<file path="src/rtl/m3_speed_sched_if.sv">
// Command/status bundle between the operator front end and the m3 speed scheduler.
// master drives the command pulses and round strobe; slave returns run/speed/power state.
interface m3_speed_sched_if;
    logic        m3startI;
    logic        m3forceStopI;
    logic        m3invRotateI;
    logic        m3speedINCi;
    logic        m3speedDECi;
    logic        m3powerINCi;
    logic        m3powerDECi;
    logic        roundDoneI;
    logic        runO;
    logic        dirO;
    logic [31:0] dstRoundLenO;
    logic [3:0]  powerLevelO;
    logic        busyO;
    logic [2:0]  stateO;

    modport master (
        output m3startI, m3forceStopI, m3invRotateI, m3speedINCi, m3speedDECi,
               m3powerINCi, m3powerDECi, roundDoneI,
        input  runO, dirO, dstRoundLenO, powerLevelO, busyO, stateO
    );

    modport slave (
        input  m3startI, m3forceStopI, m3invRotateI, m3speedINCi, m3speedDECi,
               m3powerINCi, m3powerDECi, roundDoneI,
        output runO, dirO, dstRoundLenO, powerLevelO, busyO, stateO
    );
endinterface

</file>
<file path="src/rtl/m3_speed_sched.sv">
// Run/speed/power scheduler for one 3-phase motor channel: ramps the step length only at
// round boundaries and sequences reversal as slow-down, direction flip, re-accelerate.
module m3_speed_sched #(
    parameter logic [21:0] STEP_LEN_SLOW = 22'd2000000,
    parameter logic [21:0] STEP_LEN_FAST = 22'd20000,
    parameter logic [21:0] LEN_DELTA     = 22'd20000,
    parameter logic [21:0] RAMP_DELTA    = 22'd5000,
    parameter logic [3:0]  PWR_INIT      = 4'd4
) (
    input  logic              clkI,
    input  logic              nRstI,
    m3_speed_sched_if.slave   bus
);
    localparam logic [2:0] ST_IDLE   = 3'd0;
    localparam logic [2:0] ST_ACCEL  = 3'd1;
    localparam logic [2:0] ST_RUN    = 3'd2;
    localparam logic [2:0] ST_DECEL  = 3'd3;
    localparam logic [2:0] ST_FLIPDN = 3'd4;
    localparam logic [2:0] ST_FLIP   = 3'd5;

    logic [2:0]  state, state_nxt;
    logic [21:0] tgt_len, tgt_nxt;
    logic [21:0] cur_len, cur_nxt;
    logic [3:0]  pwr, pwr_nxt;
    logic        dir, dir_nxt;
    logic        run, busy;
    logic [22:0] tgt_sum;

    // Shorter step length = faster; holds when already at or past the target.
    function automatic logic [21:0] ramp_down(input logic [21:0] cur, input logic [21:0] tgt);
        if (cur <= tgt)                    return cur;
        else if (cur - tgt <= RAMP_DELTA)  return tgt;
        else                               return cur - RAMP_DELTA;
    endfunction

    function automatic logic [21:0] ramp_up(input logic [21:0] cur, input logic [21:0] tgt);
        if (cur >= tgt)                    return cur;
        else if (tgt - cur <= RAMP_DELTA)  return tgt;
        else                               return cur + RAMP_DELTA;
    endfunction

    // NOTE: every always_comb output gets a default first so no path leaves it unassigned (no latch).
    always_comb begin
        state_nxt = state;
        cur_nxt   = cur_len;
        dir_nxt   = dir;
        case (state)
            ST_IDLE: begin
                cur_nxt = STEP_LEN_SLOW;
                if (bus.m3startI)          state_nxt = ST_ACCEL;
                else if (bus.m3invRotateI) dir_nxt   = ~dir;
            end
            ST_ACCEL: begin
                if (bus.roundDoneI)        cur_nxt   = ramp_down(cur_len, tgt_len);
                if (bus.m3invRotateI)      state_nxt = ST_FLIPDN;
                else if (cur_len <= tgt_len) state_nxt = ST_RUN;
            end
            ST_RUN: begin
                if (bus.m3invRotateI)      state_nxt = ST_FLIPDN;
                else if (tgt_len < cur_len) state_nxt = ST_ACCEL;
                else if (tgt_len > cur_len) state_nxt = ST_DECEL;
            end
            ST_DECEL: begin
                if (bus.roundDoneI)        cur_nxt   = ramp_up(cur_len, tgt_len);
                if (bus.m3invRotateI)      state_nxt = ST_FLIPDN;
                else if (cur_len >= tgt_len) state_nxt = ST_RUN;
            end
            ST_FLIPDN: begin
                // The ramp ignores target edits here; it always heads to the flip length.
                if (bus.roundDoneI)        cur_nxt   = ramp_up(cur_len, STEP_LEN_SLOW);
                if (cur_len == STEP_LEN_SLOW) state_nxt = ST_FLIP;
            end
            ST_FLIP: begin
                dir_nxt   = ~dir;
                state_nxt = ST_ACCEL;
            end
            default: state_nxt = ST_IDLE;
        endcase
        if (bus.m3forceStopI) begin
            state_nxt = ST_IDLE;
            cur_nxt   = STEP_LEN_SLOW;
            dir_nxt   = dir;
        end
    end

    // Target arithmetic is done 23 bits wide so neither direction can wrap before clamping.
    always_comb begin
        tgt_nxt = tgt_len;
        tgt_sum = {1'b0, tgt_len} + {1'b0, LEN_DELTA};
        if (bus.m3speedINCi && !bus.m3speedDECi) begin
            if ({1'b0, tgt_len} < {1'b0, STEP_LEN_FAST} + {1'b0, LEN_DELTA})
                tgt_nxt = STEP_LEN_FAST;
            else
                tgt_nxt = tgt_len - LEN_DELTA;
        end else if (bus.m3speedDECi && !bus.m3speedINCi) begin
            tgt_nxt = (tgt_sum > {1'b0, STEP_LEN_SLOW}) ? STEP_LEN_SLOW : tgt_sum[21:0];
        end
    end

    always_comb begin
        pwr_nxt = pwr;
        if (bus.m3powerINCi && !bus.m3powerDECi && pwr != 4'd15)
            pwr_nxt = pwr + 4'd1;
        else if (bus.m3powerDECi && !bus.m3powerINCi && pwr != 4'd0)
            pwr_nxt = pwr - 4'd1;
    end

    // NOTE: sequential state uses non-blocking assignments so all registers update from pre-edge values.
    always_ff @(posedge clkI or negedge nRstI) begin
        if (!nRstI) begin
            state   <= ST_IDLE;
            tgt_len <= STEP_LEN_SLOW;
            cur_len <= STEP_LEN_SLOW;
            pwr     <= PWR_INIT;
            dir     <= 1'b0;
            run     <= 1'b0;
            busy    <= 1'b0;
        end else begin
            state   <= state_nxt;
            tgt_len <= tgt_nxt;
            cur_len <= cur_nxt;
            pwr     <= pwr_nxt;
            dir     <= dir_nxt;
            run     <= (state_nxt != ST_IDLE);
            busy    <= (state_nxt == ST_ACCEL) || (state_nxt == ST_DECEL) ||
                       (state_nxt == ST_FLIPDN) || (state_nxt == ST_FLIP);
        end
    end

    assign bus.runO         = run;
    assign bus.dirO         = dir;
    assign bus.dstRoundLenO = {10'd0, cur_len};
    assign bus.powerLevelO  = pwr;
    assign bus.busyO        = busy;
    assign bus.stateO       = state;
endmodule

</file>
<file path="src/flat_wrapper.sv">
// flat-port wrapper written by rule: the top's interface ports become plain ports
module m3_speed_sched_flat 
#(
    parameter logic [21:0] STEP_LEN_SLOW = 22'd2000000,
    parameter logic [21:0] STEP_LEN_FAST = 22'd20000,
    parameter logic [21:0] LEN_DELTA     = 22'd20000,
    parameter logic [21:0] RAMP_DELTA    = 22'd5000,
    parameter logic [3:0]  PWR_INIT      = 4'd4
)
  (clkI, nRstI, bus_m3startI, bus_m3forceStopI, bus_m3invRotateI, bus_m3speedINCi, bus_m3speedDECi, bus_m3powerINCi, bus_m3powerDECi, bus_roundDoneI, bus_runO, bus_dirO, bus_dstRoundLenO, bus_powerLevelO, bus_busyO, bus_stateO);
  m3_speed_sched_if bus_i ();
  input  logic clkI;
  input  logic nRstI;
  input wire logic [$bits(bus_i.m3startI)-1:0] bus_m3startI;
  input wire logic [$bits(bus_i.m3forceStopI)-1:0] bus_m3forceStopI;
  input wire logic [$bits(bus_i.m3invRotateI)-1:0] bus_m3invRotateI;
  input wire logic [$bits(bus_i.m3speedINCi)-1:0] bus_m3speedINCi;
  input wire logic [$bits(bus_i.m3speedDECi)-1:0] bus_m3speedDECi;
  input wire logic [$bits(bus_i.m3powerINCi)-1:0] bus_m3powerINCi;
  input wire logic [$bits(bus_i.m3powerDECi)-1:0] bus_m3powerDECi;
  input wire logic [$bits(bus_i.roundDoneI)-1:0] bus_roundDoneI;
  output wire logic [$bits(bus_i.runO)-1:0] bus_runO;
  output wire logic [$bits(bus_i.dirO)-1:0] bus_dirO;
  output wire logic [$bits(bus_i.dstRoundLenO)-1:0] bus_dstRoundLenO;
  output wire logic [$bits(bus_i.powerLevelO)-1:0] bus_powerLevelO;
  output wire logic [$bits(bus_i.busyO)-1:0] bus_busyO;
  output wire logic [$bits(bus_i.stateO)-1:0] bus_stateO;
  assign bus_i.m3startI = bus_m3startI;
  assign bus_i.m3forceStopI = bus_m3forceStopI;
  assign bus_i.m3invRotateI = bus_m3invRotateI;
  assign bus_i.m3speedINCi = bus_m3speedINCi;
  assign bus_i.m3speedDECi = bus_m3speedDECi;
  assign bus_i.m3powerINCi = bus_m3powerINCi;
  assign bus_i.m3powerDECi = bus_m3powerDECi;
  assign bus_i.roundDoneI = bus_roundDoneI;
  assign bus_runO = bus_i.runO;
  assign bus_dirO = bus_i.dirO;
  assign bus_dstRoundLenO = bus_i.dstRoundLenO;
  assign bus_powerLevelO = bus_i.powerLevelO;
  assign bus_busyO = bus_i.busyO;
  assign bus_stateO = bus_i.stateO;
  m3_speed_sched #(.STEP_LEN_SLOW(STEP_LEN_SLOW), .STEP_LEN_FAST(STEP_LEN_FAST), .LEN_DELTA(LEN_DELTA), .RAMP_DELTA(RAMP_DELTA), .PWR_INIT(PWR_INIT)) u_core (.clkI(clkI), .nRstI(nRstI), .bus(bus_i));
endmodule
</file>
<file path="config.mk">
export PLATFORM = ihp-sg13g2
export DESIGN_NAME = m3_speed_sched_flat
export DESIGN_NICKNAME = d
export VERILOG_FILES = /design/src/rtl/m3_speed_sched_if.sv /design/src/rtl/m3_speed_sched.sv /design/src/flat_wrapper.sv
export SDC_FILE = /design/constraint.sdc
export NUM_CORES = 1
export LEC_CHECK = 0
export BUFFER_PORTS_ARGS = -buffer_cell sg13g2_buf_4
export CAP_MARGIN = 20
export CORE_MARGIN = 18
export CORE_UTILIZATION = 50
export DETAILED_ROUTE_END_ITERATION = 16
export HOLD_SLACK_MARGIN = 0.12
export PLACE_DENSITY = 0.79
export SLEW_MARGIN = 5
export SYNTH_ARGS = -nofsm -noshare
export SYNTH_HDL_FRONTEND = slang
export SYNTH_SLANG_ARGS = --single-unit
export TNS_END_PERCENT = 20
</file>
<file path="constraint.sdc">
create_clock -name clkI -period 2.1 [get_ports clkI]
set_input_delay 0.105 -clock clkI [delete_from_list [all_inputs] [get_ports clkI]]
set_output_delay 0.105 -clock clkI [all_outputs]
set_load 0.02 [all_outputs]
</file>
### Word-level counts from Yosys, hierarchy flattened

Cells that the tools add are included.

* input port bits: 10
* logic and storage cells: 100
* bits in registers: 54
* output and inout port bits: 42

* equality and inequality tests: 19
* $lt $le $gt $ge: 10
* reduce and logical (&&, ||, !) cells: 22
* bitwise gates (word level): 2
* $add $sub $neg: 9
* multiplexer cells: 31

Operators by type and width (number)
* two-way mux 22 bit: 14
* case mux 22 bit (4 select lines): 1
* <= comparator 22 x 13 -> 1 bit (second input constant): 3
* subtractor 22 bit: 2
* two-way mux 3 bit: 10
* adder 22 x 15 -> 23 bit (second input constant): 1
* greater-than comparator 23 x 21 -> 1 bit (second input constant): 1
* adder 22 x 13 -> 22 bit (second input constant): 1
* == test 22 x 21 -> 1 bit (second input constant): 1
* greater-or-equal comparator 22 x 21 -> 1 bit (second input constant): 1
* greater-or-equal comparator 22 bit: 1
* greater-than comparator 22 bit: 1
* <= comparator 22 bit: 1
* < comparator 22 x 16 -> 1 bit (second input constant): 1
* < comparator 22 bit: 1
* subtractor 21 x 22 -> 22 bit (first input constant): 1
* subtractor 22 x 13 -> 22 bit (second input constant): 1
* subtractor 22 x 15 -> 22 bit (second input constant): 1
* inequality test 3 bit (second input constant): 6
* case mux 3 bit (6 select lines): 1
* == test 3 bit (second input constant): 4
* == test 3 x 2 -> 1 bit (second input constant): 3
* two-way mux 4 bit: 2
* AND reduction 7 bit: 1
* 17 further kinds: 33

### Logic depth before layout (Yosys ltp)

Gate-level depths: netlist of run 1.

* depth after elaboration: 10
* gate-level depth with buffers: 17
* depth with buffers taken out: 11

### Worst setup path after synthesis of run 1

No wires, ideal clock.

* path kind: register -> register
* from: register u_core.cur_len[9]
* to: register u_core.cur_len[10]
* arrival time: 2.145 ns
* path slack: -0.162 ns
* path buffers: 4
* cell stages (with the launch flop): 16
* period minus slack after synthesis: 2.262 ns
* required time: 1.983 ns
* library setup time: 0.117 ns
* cell sequence: dfrbpq_1 > buf_8 > xor2_1 > nor2_2 > a221oi_1 > buf_4 > and4_1 > a221oi_1 > xnor2_1 > nor4_2 > a21oi_2 > buf_8 > buf_16 > a221oi_1 > a21o_1 > a21o_1

* cells in the longest elaborated chain, start to end: 7
* elaborated cells between the ends (all ways): 26
* those cells by class: add/sub (5); order compare (6); eq/ne (3); mux (11); reduce/logical (1)

RTL lines
* from (decl): RTL line m3_speed_sched.sv:23 `logic [21:0] cur_len, cur_nxt;`
* from (signal assigned): RTL line m3_speed_sched.sv:121 `cur_len <= cur_nxt;`
* subtractor 21 x 22 -> 22 bit, or another cell as far along: RTL line m3_speed_sched.sv:38 `else if (tgt - cur <= RAMP_DELTA) return tgt;`
* <= comparator 22 x 13 -> 1 bit (on tied branches): RTL line m3_speed_sched.sv:38, m3_speed_sched.sv:32
* two-way mux 22 bit (on tied branches): RTL line m3_speed_sched.sv:38, m3_speed_sched.sv:32
* two-way mux 22 bit (on tied branches): RTL line m3_speed_sched.sv:37, m3_speed_sched.sv:31
* two-way mux 22 bit (on tied branches): RTL line m3_speed_sched.sv:70, m3_speed_sched.sv:54, m3_speed_sched.sv:64
* case mux 22 bit (4 select lines): RTL line m3_speed_sched.sv:47 `case (state)`
* two-way mux 22 bit: RTL line m3_speed_sched.sv:79 `if (bus.m3forceStopI) begin`

Parallel ways exist; a longest one is shown, timed or not. The select of a mux whose other input is x is not followed.
A chain may end at the register's enable or synchronous reset.

### Worst setup path after layout of run 1

* from: register u_core.cur_len[9]
* to: register u_core.cur_len[8]

The elaborated chain is that of the path after synthesis.

==> summary.txt, run 1 <==
Worst setup path
  – Worst-case reg-to-reg path depth: 15
  – Crit Path Class: reg -> reg
  – Crit end category: flip-flop
  – R2R Setup Slk: -0.20 ns
  – Setup crit start kind: flip-flop
  – Reg-to-reg critical path startpoint: u_core.cur_len[9]
  – Slowest cell on the critical path: dfrbpq_2
  – Reg-to-reg endpoint: u_core.cur_len[8]
  – Critical Path Max Stage Delay: 0.21 ns
  – WP data arrival: 2.35 ns
  – Required @ worst endpoint: 2.15 ns
  – CP Cell Sequence: buf_2 > nor2b_1 > o21ai_1 > a221oi_1 > buf_2 > o21ai_1 > a22oi_1 > buf_1 > and2_2 > nor4_2 > buf_2 > nand2_2 > a21o_1 > nor4_1 > a221oi_1
  – Cell mode on critical path: buf_2
  – CP Max Fanout: 6

Clock tree
  – Worst skew pair latency: 0.18 ns
  – Longest Clk Path Bufs: 2
  – CTS clk-pin slew, worst paths: 0.04 ns
  – Max H-tree Level: 3
  – Clock buffer count from CTS: 9
  – CTS tree: done
  – CTS sink cnt: 47
  – CTS root buffer: buf_8

Synthesis
  – Netlist Area Pre-Place: 0.0116 mm2
  – Synth unique cells: 39
  – Yosys Warn Count: 1
  – Post-Synthesis Cells: 1012
  – Post-synthesis sequential area ratio: 0.198
  – Most common flop cell mapped by yosys: dfrbpq_1
  – Post-synthesis register bit count: 47
  – Post-synthesis average cell area: 11.5 um2

Detailed routing
  – Metal3 routed wirelength: 14900 um
  – Vias/cell: 6.82
  – Routed Antenna Nets: 0
  – Drt drc: 0
  – Iteration count of the initial detailed-routing pass: 5
  – Via count: 8887
  – Routed length per instance: 26.1 um
  – Final wirelength: 34000 um
  – DR iter-0 viols: 1002
  – Wire length on Metal2: 14900 um
  – Metal4 routed WL: 3940 um

Placement
  – GPL Wtd Cong: 0.546
  – Placed cell areas: 0.0137 mm2
  – Port bufs: 41
  – Hpwl dp: 26800 um

STA
  – Worst-margin pin slew: 0.301 ns
  – Unrepaired setup endpoints after global routing: yes
  – Worst slew margin: 0.880
  – Min cycle time layout: 2.30 ns
  – Max-fanout violation count: 0
  – # setup viols final: 22
  – PnR worst setup slack: -0.204 ns
  – Worst hold slack: 0.151 ns
  – Final Max Slew Viols: 0
  – Final Hold Viols: 0
  – Fmax achieved: 434 MHz
  – Setup Skew: 0.00665 ns
  – Final period util: 1.10

Outcome
  – Failing checks: setup timing
  – Status: finished, violations left

Flow run
  – Max cap viols: 0

Finish
  – Area Overhead vs Synth: 24.0%
  – Final Net Count: 1308
  – Share of cells above drive strength 1: 0.125
  – Post-route cell area: 0.0144 mm2
  – Ant diodes: 0

GRT
  – First-pass GRT wire length: 52200 um
  – Largest net degree at the start of global routing: 9
  – Vias in the first global route: 8211
  – Initial antenna violation count: 0
  – Grt total ovfl: 0
  – GRT Resource Usage Total: 0.123

Hold path
  – HP Class: in -> async

Pwr
  – P per Cell Area: 527 mW/mm2
  – Lkg Pwr: 0.619 uW
  – Power Total: 7600 uW
  – Worst ir drop on vdd: 15.8 mV

Floorplan
  – N_taps: 0
  – Die ar.: 0.0355 mm2
  – Io pins: 52
  – Starting Density: 0.505
  – Chip height: 188 um
  – Die width: 188 um
  – # rows: 40
  – Core ar.: 0.0230 mm2
[metal layers]
metal,vias up,global-route usage,part of all wire
Metal1,4161,-,-
Metal2,4063,0.305,0.44
Metal3,646,0.194,0.44
Metal4,17,0.00689,0.12
Metal5,-,0.00127,0.0042
[kinds of logic (layout without fill, tap and decap cells)]
family	after synthesis	after routing	share of synthesized area
simple gates	474	474	0.372
compound gates	291	291	0.264
buf+inv	151	433	0.103
flops	47	47	0.198
xor+xnor	40	40	0.0500
mux	8	8	0.0125
other cells	1	10	0.000625
[cells in the final DEF (no fill, tap or decap), types with 3 or more instances in the layout]
cell type  synthesis  routed
buf_1             69     275
nor2_1           112     109
o21ai_1           97      97
a21oi_1           87      82
nand2_1           84      81
buf_4              5      49
inv_1             47      47
a221oi_1          47      47
buf_2             25      46
dfrbpq_1          47      40
nand2b_1          39      37
nand3_1           34      34
nor2b_1           32      30
a21o_1            30      30
a22oi_1           28      28
nor3_1            32      26
xnor2_1           23      23
and2_1            22      21
nand4_1           19      19
or2_1             19      18
nor4_1            21      18
xor2_1            17      17
and3_1            14      13
buf_8              4      13
or3_1             12      12
nor3_2             4      10
tielo              1      10
nor4_2             6       9
mux2_1             8       8
and4_1             8       7
dfrbpq_2           0       7
nand2_2            3       6
nand3b_1           6       6
a21oi_2            1       6
nor2_2             1       4
or4_1              4       4
nor2b_2            1       3
nand2b_2           1       3
[layout make-up]
class | instances | area, um2
Clock buffer | 15 | 256
Clock inverter | 1 | 5.44
Fill cell | 1250 | 8600
Inverter | 47 | 258
Multi-Input combinational cell | 813 | 8260
Sequential cell | 47 | 2320
Tie cell | 10 | 72.6
Timing Repair Buffer | 370 | 3240
[what timing repair did]
| item | 4_1_cts | 5_1_grt |
|---|---|---|
| endpoints found under the hold margin | 3 | 0 |
| pin swaps | 36 | 30 |
| setup buffers | 21 | 13 |
| setup endpoints to repair | 23 | 27 |
| hold buffers | 1 | 0 |
| resized for setup | 37 | 11 |
[synth_stat cells, types with 3 or more instances]
cell type / n / area (um2)
buf_1: 69 / 501
buf_4: 5 / 72.6
nand4_1: 19 / 207
o21ai_1: 97 / 880
nand3b_1: 6 / 76.2
or3_1: 12 / 152
nand2b_1: 39 / 354
nor2b_1: 32 / 290
xnor2_1: 23 / 334
dfrbpq_1: 47 / 2300
or4_1: 4 / 58.1
inv_1: 47 / 256
nor3_2: 4 / 65.3
a22oi_1: 28 / 304
nand2_1: 84 / 610
buf_8: 4 / 94.3
nand2_2: 3 / 32.7
and4_1: 8 / 116
xor2_1: 17 / 247
nand3_1: 34 / 308
nor2_1: 112 / 813
buf_2: 25 / 227
nor4_2: 6 / 131
nor4_1: 21 / 229
and3_1: 14 / 178
nor3_1: 32 / 290
and2_1: 22 / 200
a21o_1: 30 / 381
or2_1: 19 / 172
a221oi_1: 47 / 682
mux2_1: 8 / 145
a21oi_1: 87 / 789
[registers in the layout, indices dropped and copies added (netlist names)]
name	count
u_core.bus.runO	1
u_core.bus.dirO	1
u_core.bus.powerLevelO	4
u_core.cur_len	20
u_core.tgt_len	17
u_core.bus.stateO	3
u_core.bus.busyO	1
[worst max-delay path: cells and delay by family (launching register included)]
| family | cells | cell delay (ns) |
|---|---|---|
| flip-flops | 1 | 0.21 |
| AND/OR/NAND/NOR | 5 | 0.64 |
| buffers and inverters | 4 | 0.49 |
| AO/OA/AOI/OAI | 6 | 0.81 |
[how the worst max path moves through the flow]
stage	startpoint	endpoint	slack [ns]
finish	u_core.cur_len[9]	u_core.cur_len[8]	-0.20
global route	u_core.cur_len[8]	u_core.cur_len[5]	-0.29
CTS	u_core.cur_len[6]	u_core.cur_len[5]	-0.08
detailed placement	u_core.cur_len[8]	u_core.cur_len[7]	-0.22
global placement	u_core.cur_len[8]	u_core.cur_len[20]	-0.19
floorplan	u_core.cur_len[9]	u_core.cur_len[10]	-0.07
[report_power, final]
group	switching, uW	internal, uW
clock	267	349
combinational	3040	2180
sequential	202	1560
[metrics by stage]
step	utilization	cells	worst slack (ns)	TNS [ns]
4_1_cts	0.620	1290	-0.0846	-0.958
5_1_grt	0.626	1303	-0.288	-5.34
3_3_place_gp	0.594	1253	-0.186	-2.70
2_1_floorplan	-	1021	-0.0652	-0.275
3_5_place_dp	0.594	1253	-0.218	-3.78
6_report	0.626	1303	-0.204	-2.88
(Power assumes the default switching activity.)
==> run 2: changes to the inputs <==
- PLACE_DENSITY: 0.79 -> 0.7
- SKIP_LAST_GASP: default -> 1
- TNS_END_PERCENT: 20 -> 100
==> summary.txt, run 2 (synthesis gave the netlist of run 1 again) <==
Outcome
  – Status: finished, violations left
  – Failing checks: setup timing

STA
  – Final Max Slew Viols: 0
  – Unrepaired setup endpoints after global routing: yes
  – Setup Skew: 0.00928 ns
  – Worst-margin pin slew: 0.334 ns
  – Fmax achieved: 440 MHz
  – PnR worst setup slack: -0.173 ns
  – Min cycle time layout: 2.27 ns
  – Final Hold Viols: 0
  – Max-fanout violation count: 0
  – Final period util: 1.08
  – # setup viols final: 20
  – Worst slew margin: 0.867

Floorplan
  – Die ar.: 0.0355 mm2
  – Chip height: 188 um
  – N_taps: 0
  – Starting Density: 0.505
  – Io pins: 52
  – Core ar.: 0.0230 mm2
  – # rows: 40
  – Die width: 188 um

Worst setup path
  – WP data arrival: 2.33 ns
  – Reg-to-reg critical path startpoint: u_core.tgt_len[10]
  – Cell mode on critical path: buf_2
  – Critical Path Max Stage Delay: 0.20 ns
  – Setup crit start kind: flip-flop
  – Crit-path leading delay family: buffers and inverters
  – Crit Path Class: reg -> reg
  – R2R Setup Slk: -0.17 ns
  – CP Max Fanout: 6
  – Required @ worst endpoint: 2.16 ns
  – Slowest cell on the critical path: dfrbpq_2
  – CP bufs+invs: 6
  – Crit end category: flip-flop
  – Worst-case reg-to-reg path depth: 17
  – CP Cell Sequence: buf_8 > xnor2_1 > buf_1 > nand2_2 > buf_2 > nor4_2 > nand2_1 > o21ai_1 > xor2_1 > nand4_1 > buf_2 > o21ai_1 > buf_4 > buf_2 > a22oi_1 > a221oi_1 > nor4_2
  – Reg-to-reg endpoint: u_core.cur_len[5]

Hold path
  – Endpoint, Worst Hold: u_core.bus.dirO
  – HP Class: in -> reg
  – HP Start: bus_m3forceStopI
  – Hold path cells: 3

Detailed routing
  – Routed length per instance: 25.7 um
  – Drt drc: 0
  – Iteration count of the initial detailed-routing pass: 5
  – Vias/cell: 6.61
  – Metal4 routed WL: 3340 um
  – Routed Antenna Nets: 0
  – Final wirelength: 34500 um
  – Metal3 routed wirelength: 15700 um
  – Via count: 8881
  – DR iter-0 viols: 783
  – Wire length on Metal2: 15400 um

Placement
  – Hpwl dp: 27300 um
  – GPL Wtd Cong: 0.524
  – Place WS: -0.260 ns
  – Port bufs: 41
  – Placed cell areas: 0.0138 mm2

Finish
  – Most frequent cells in the layout: 286 x buf_1, 105 x nor2_1, 97 x o21ai_1, 81 x nand2_1, 75 x a21oi_1
  – Core Util, Final: 0.655
  – Multi-input logic area: 0.00838 mm2
  – Final Net Count: 1348
  – Post-route cell area: 0.0151 mm2
  – Largest register by flop count: u_core.cur_len
  – Max reg flops: 20
  – Commonest non-fill, non-tap cell in the layout: buf_1
  – Share of cells above drive strength 1: 0.163
  – Sequential cell area: 0.00234 mm2
  – Ant diodes: 0
  – Fillers: 1253
  – Area Overhead vs Synth: 29.7%

Pwr
  – Combinational share of power: 0.696
  – Lkg Pwr: 0.580 uW
  – Power Total: 7910 uW
  – Clock share of power: 0.078
  – Sequential share of power: 0.226
  – Sw Share: 0.454
  – Psw: 3590 uW
  – Worst ir drop on vdd: 10.9 mV
  – P per Cell Area: 525 mW/mm2
  – Pint: 4320 uW

GRT
  – Initial antenna violation count: 0
  – First-pass GRT wire length: 52900 um
  – Grt total ovfl: 0
  – Metal4 Use GR: 0.00589
  – GRT busiest layer: Metal2
  – Global routing usage on Metal3: 0.208
  – Largest net degree at the start of global routing: 9
  – GRT Resource Usage Total: 0.125
  – Metal2 Use GR: 0.298
  – Vias in the first global route: 8404

Clock tree
  – CTS clk-pin slew, worst paths: 0.03 ns
  – CTS tree: done
  – Longest Clk Path Bufs: 2
  – Max H-tree Level: 3
  – CTS root buffer: buf_8
  – Clock buffer count from CTS: 9
  – Worst skew pair latency: 0.18 ns
  – CTS sink cnt: 47

Flow run
  – Max cap viols: 0
## run 2: cell count changes in the layout (fill, tap and decap cells not counted), moves of 4 or more
cell      previous run  this run
dfrbpq_1            40        29
buf_1              275       286
dfrbpq_2             7        18
buf_8               13        28
nor2_1             109       105
buf_2               46        60
nor4_2               9        14
nor4_1              18        13
a21oi_2              6        13
a21oi_1             82        75
nor2_2               4         8
## run 2: worst reg2reg max path, stage delays in order (launching register included)
cell and delay [ns]:
dfrbpq_2 0.20, buf_8 0.08, xnor2_1 0.14, buf_1 0.12
nand2_2 0.07, buf_2 0.09, nor4_2 0.12, nand2_1 0.08
o21ai_1 0.16, xor2_1 0.19, nand4_1 0.15, buf_2 0.12
o21ai_1 0.09, buf_4 0.14, buf_2 0.09, a22oi_1 0.06
a221oi_1 0.19, nor4_2 0.08
## run 2: per-layer routing
layer   share of wire  vias to the layer above
Metal1              -                     4248
Metal2           0.45                     4078
Metal5         0.0020                        -
Metal4          0.097                       14
Metal3           0.46                      541
## run 2: metrics by stage
step | instances | setup TNS, ns | hold slack (ns)
6_report | 1343 | -2.45 | 0.154
5_1_grt | 1343 | -5.38 | 0.136
3_3_place_gp | 1270 | -3.45 | 0.261
3_5_place_dp | 1270 | -4.32 | 0.262
4_1_cts | 1329 | -0.654 | 0.131
2_1_floorplan | 1021 | -0.231 | 0.202
## run 2: final cells by class
class / count / share of cell area
repair buffers: 410 / 0.250
clock inverters: 1 / 0.000361
tie cells: 10 / 0.00482
multi-input cells: 813 / 0.556
flip-flops and latches: 47 / 0.155
clock buffers: 15 / 0.0170
inverters: 47 / 0.0171
## run 2: worst max path at each step
stage | from | end | slack (ns) | depth (start not counted)
finish | u_core.tgt_len[10] | u_core.cur_len[5] | -0.17 | 17
global route | u_core.cur_len[8] | u_core.cur_len[15] | -0.33 | 16
CTS | u_core.tgt_len[10] | u_core.cur_len[5] | -0.08 | 16
detailed placement | u_core.tgt_len[10] | u_core.cur_len[7] | -0.26 | 15
global placement | u_core.tgt_len[8] | u_core.cur_len[7] | -0.23 | 15
floorplan | u_core.cur_len[9] | u_core.cur_len[10] | -0.07 | 15
## run 2: repair_timing
| action | in CTS | in global routing |
|---|---|---|
| gates resized for setup | 72 | 33 |
| pin swaps | 77 | 62 |
| cloned | 0 | 0 |
| endpoints found under the setup margin | 22 | 29 |
| endpoints found under the hold margin | 3 | 0 |
| setup buffers | 46 | 16 |
| hold buffers | 1 | 0 |
## run 2: power groups by stage
stage	clock, uW	combinational (uW)	sequential [uW]
global route	651	5930	1810
detailed placement	0	4820	1760
finish	619	5510	1790
global placement	0	4770	1750
floorplan	0	3090	1700
CTS	618	5180	1770
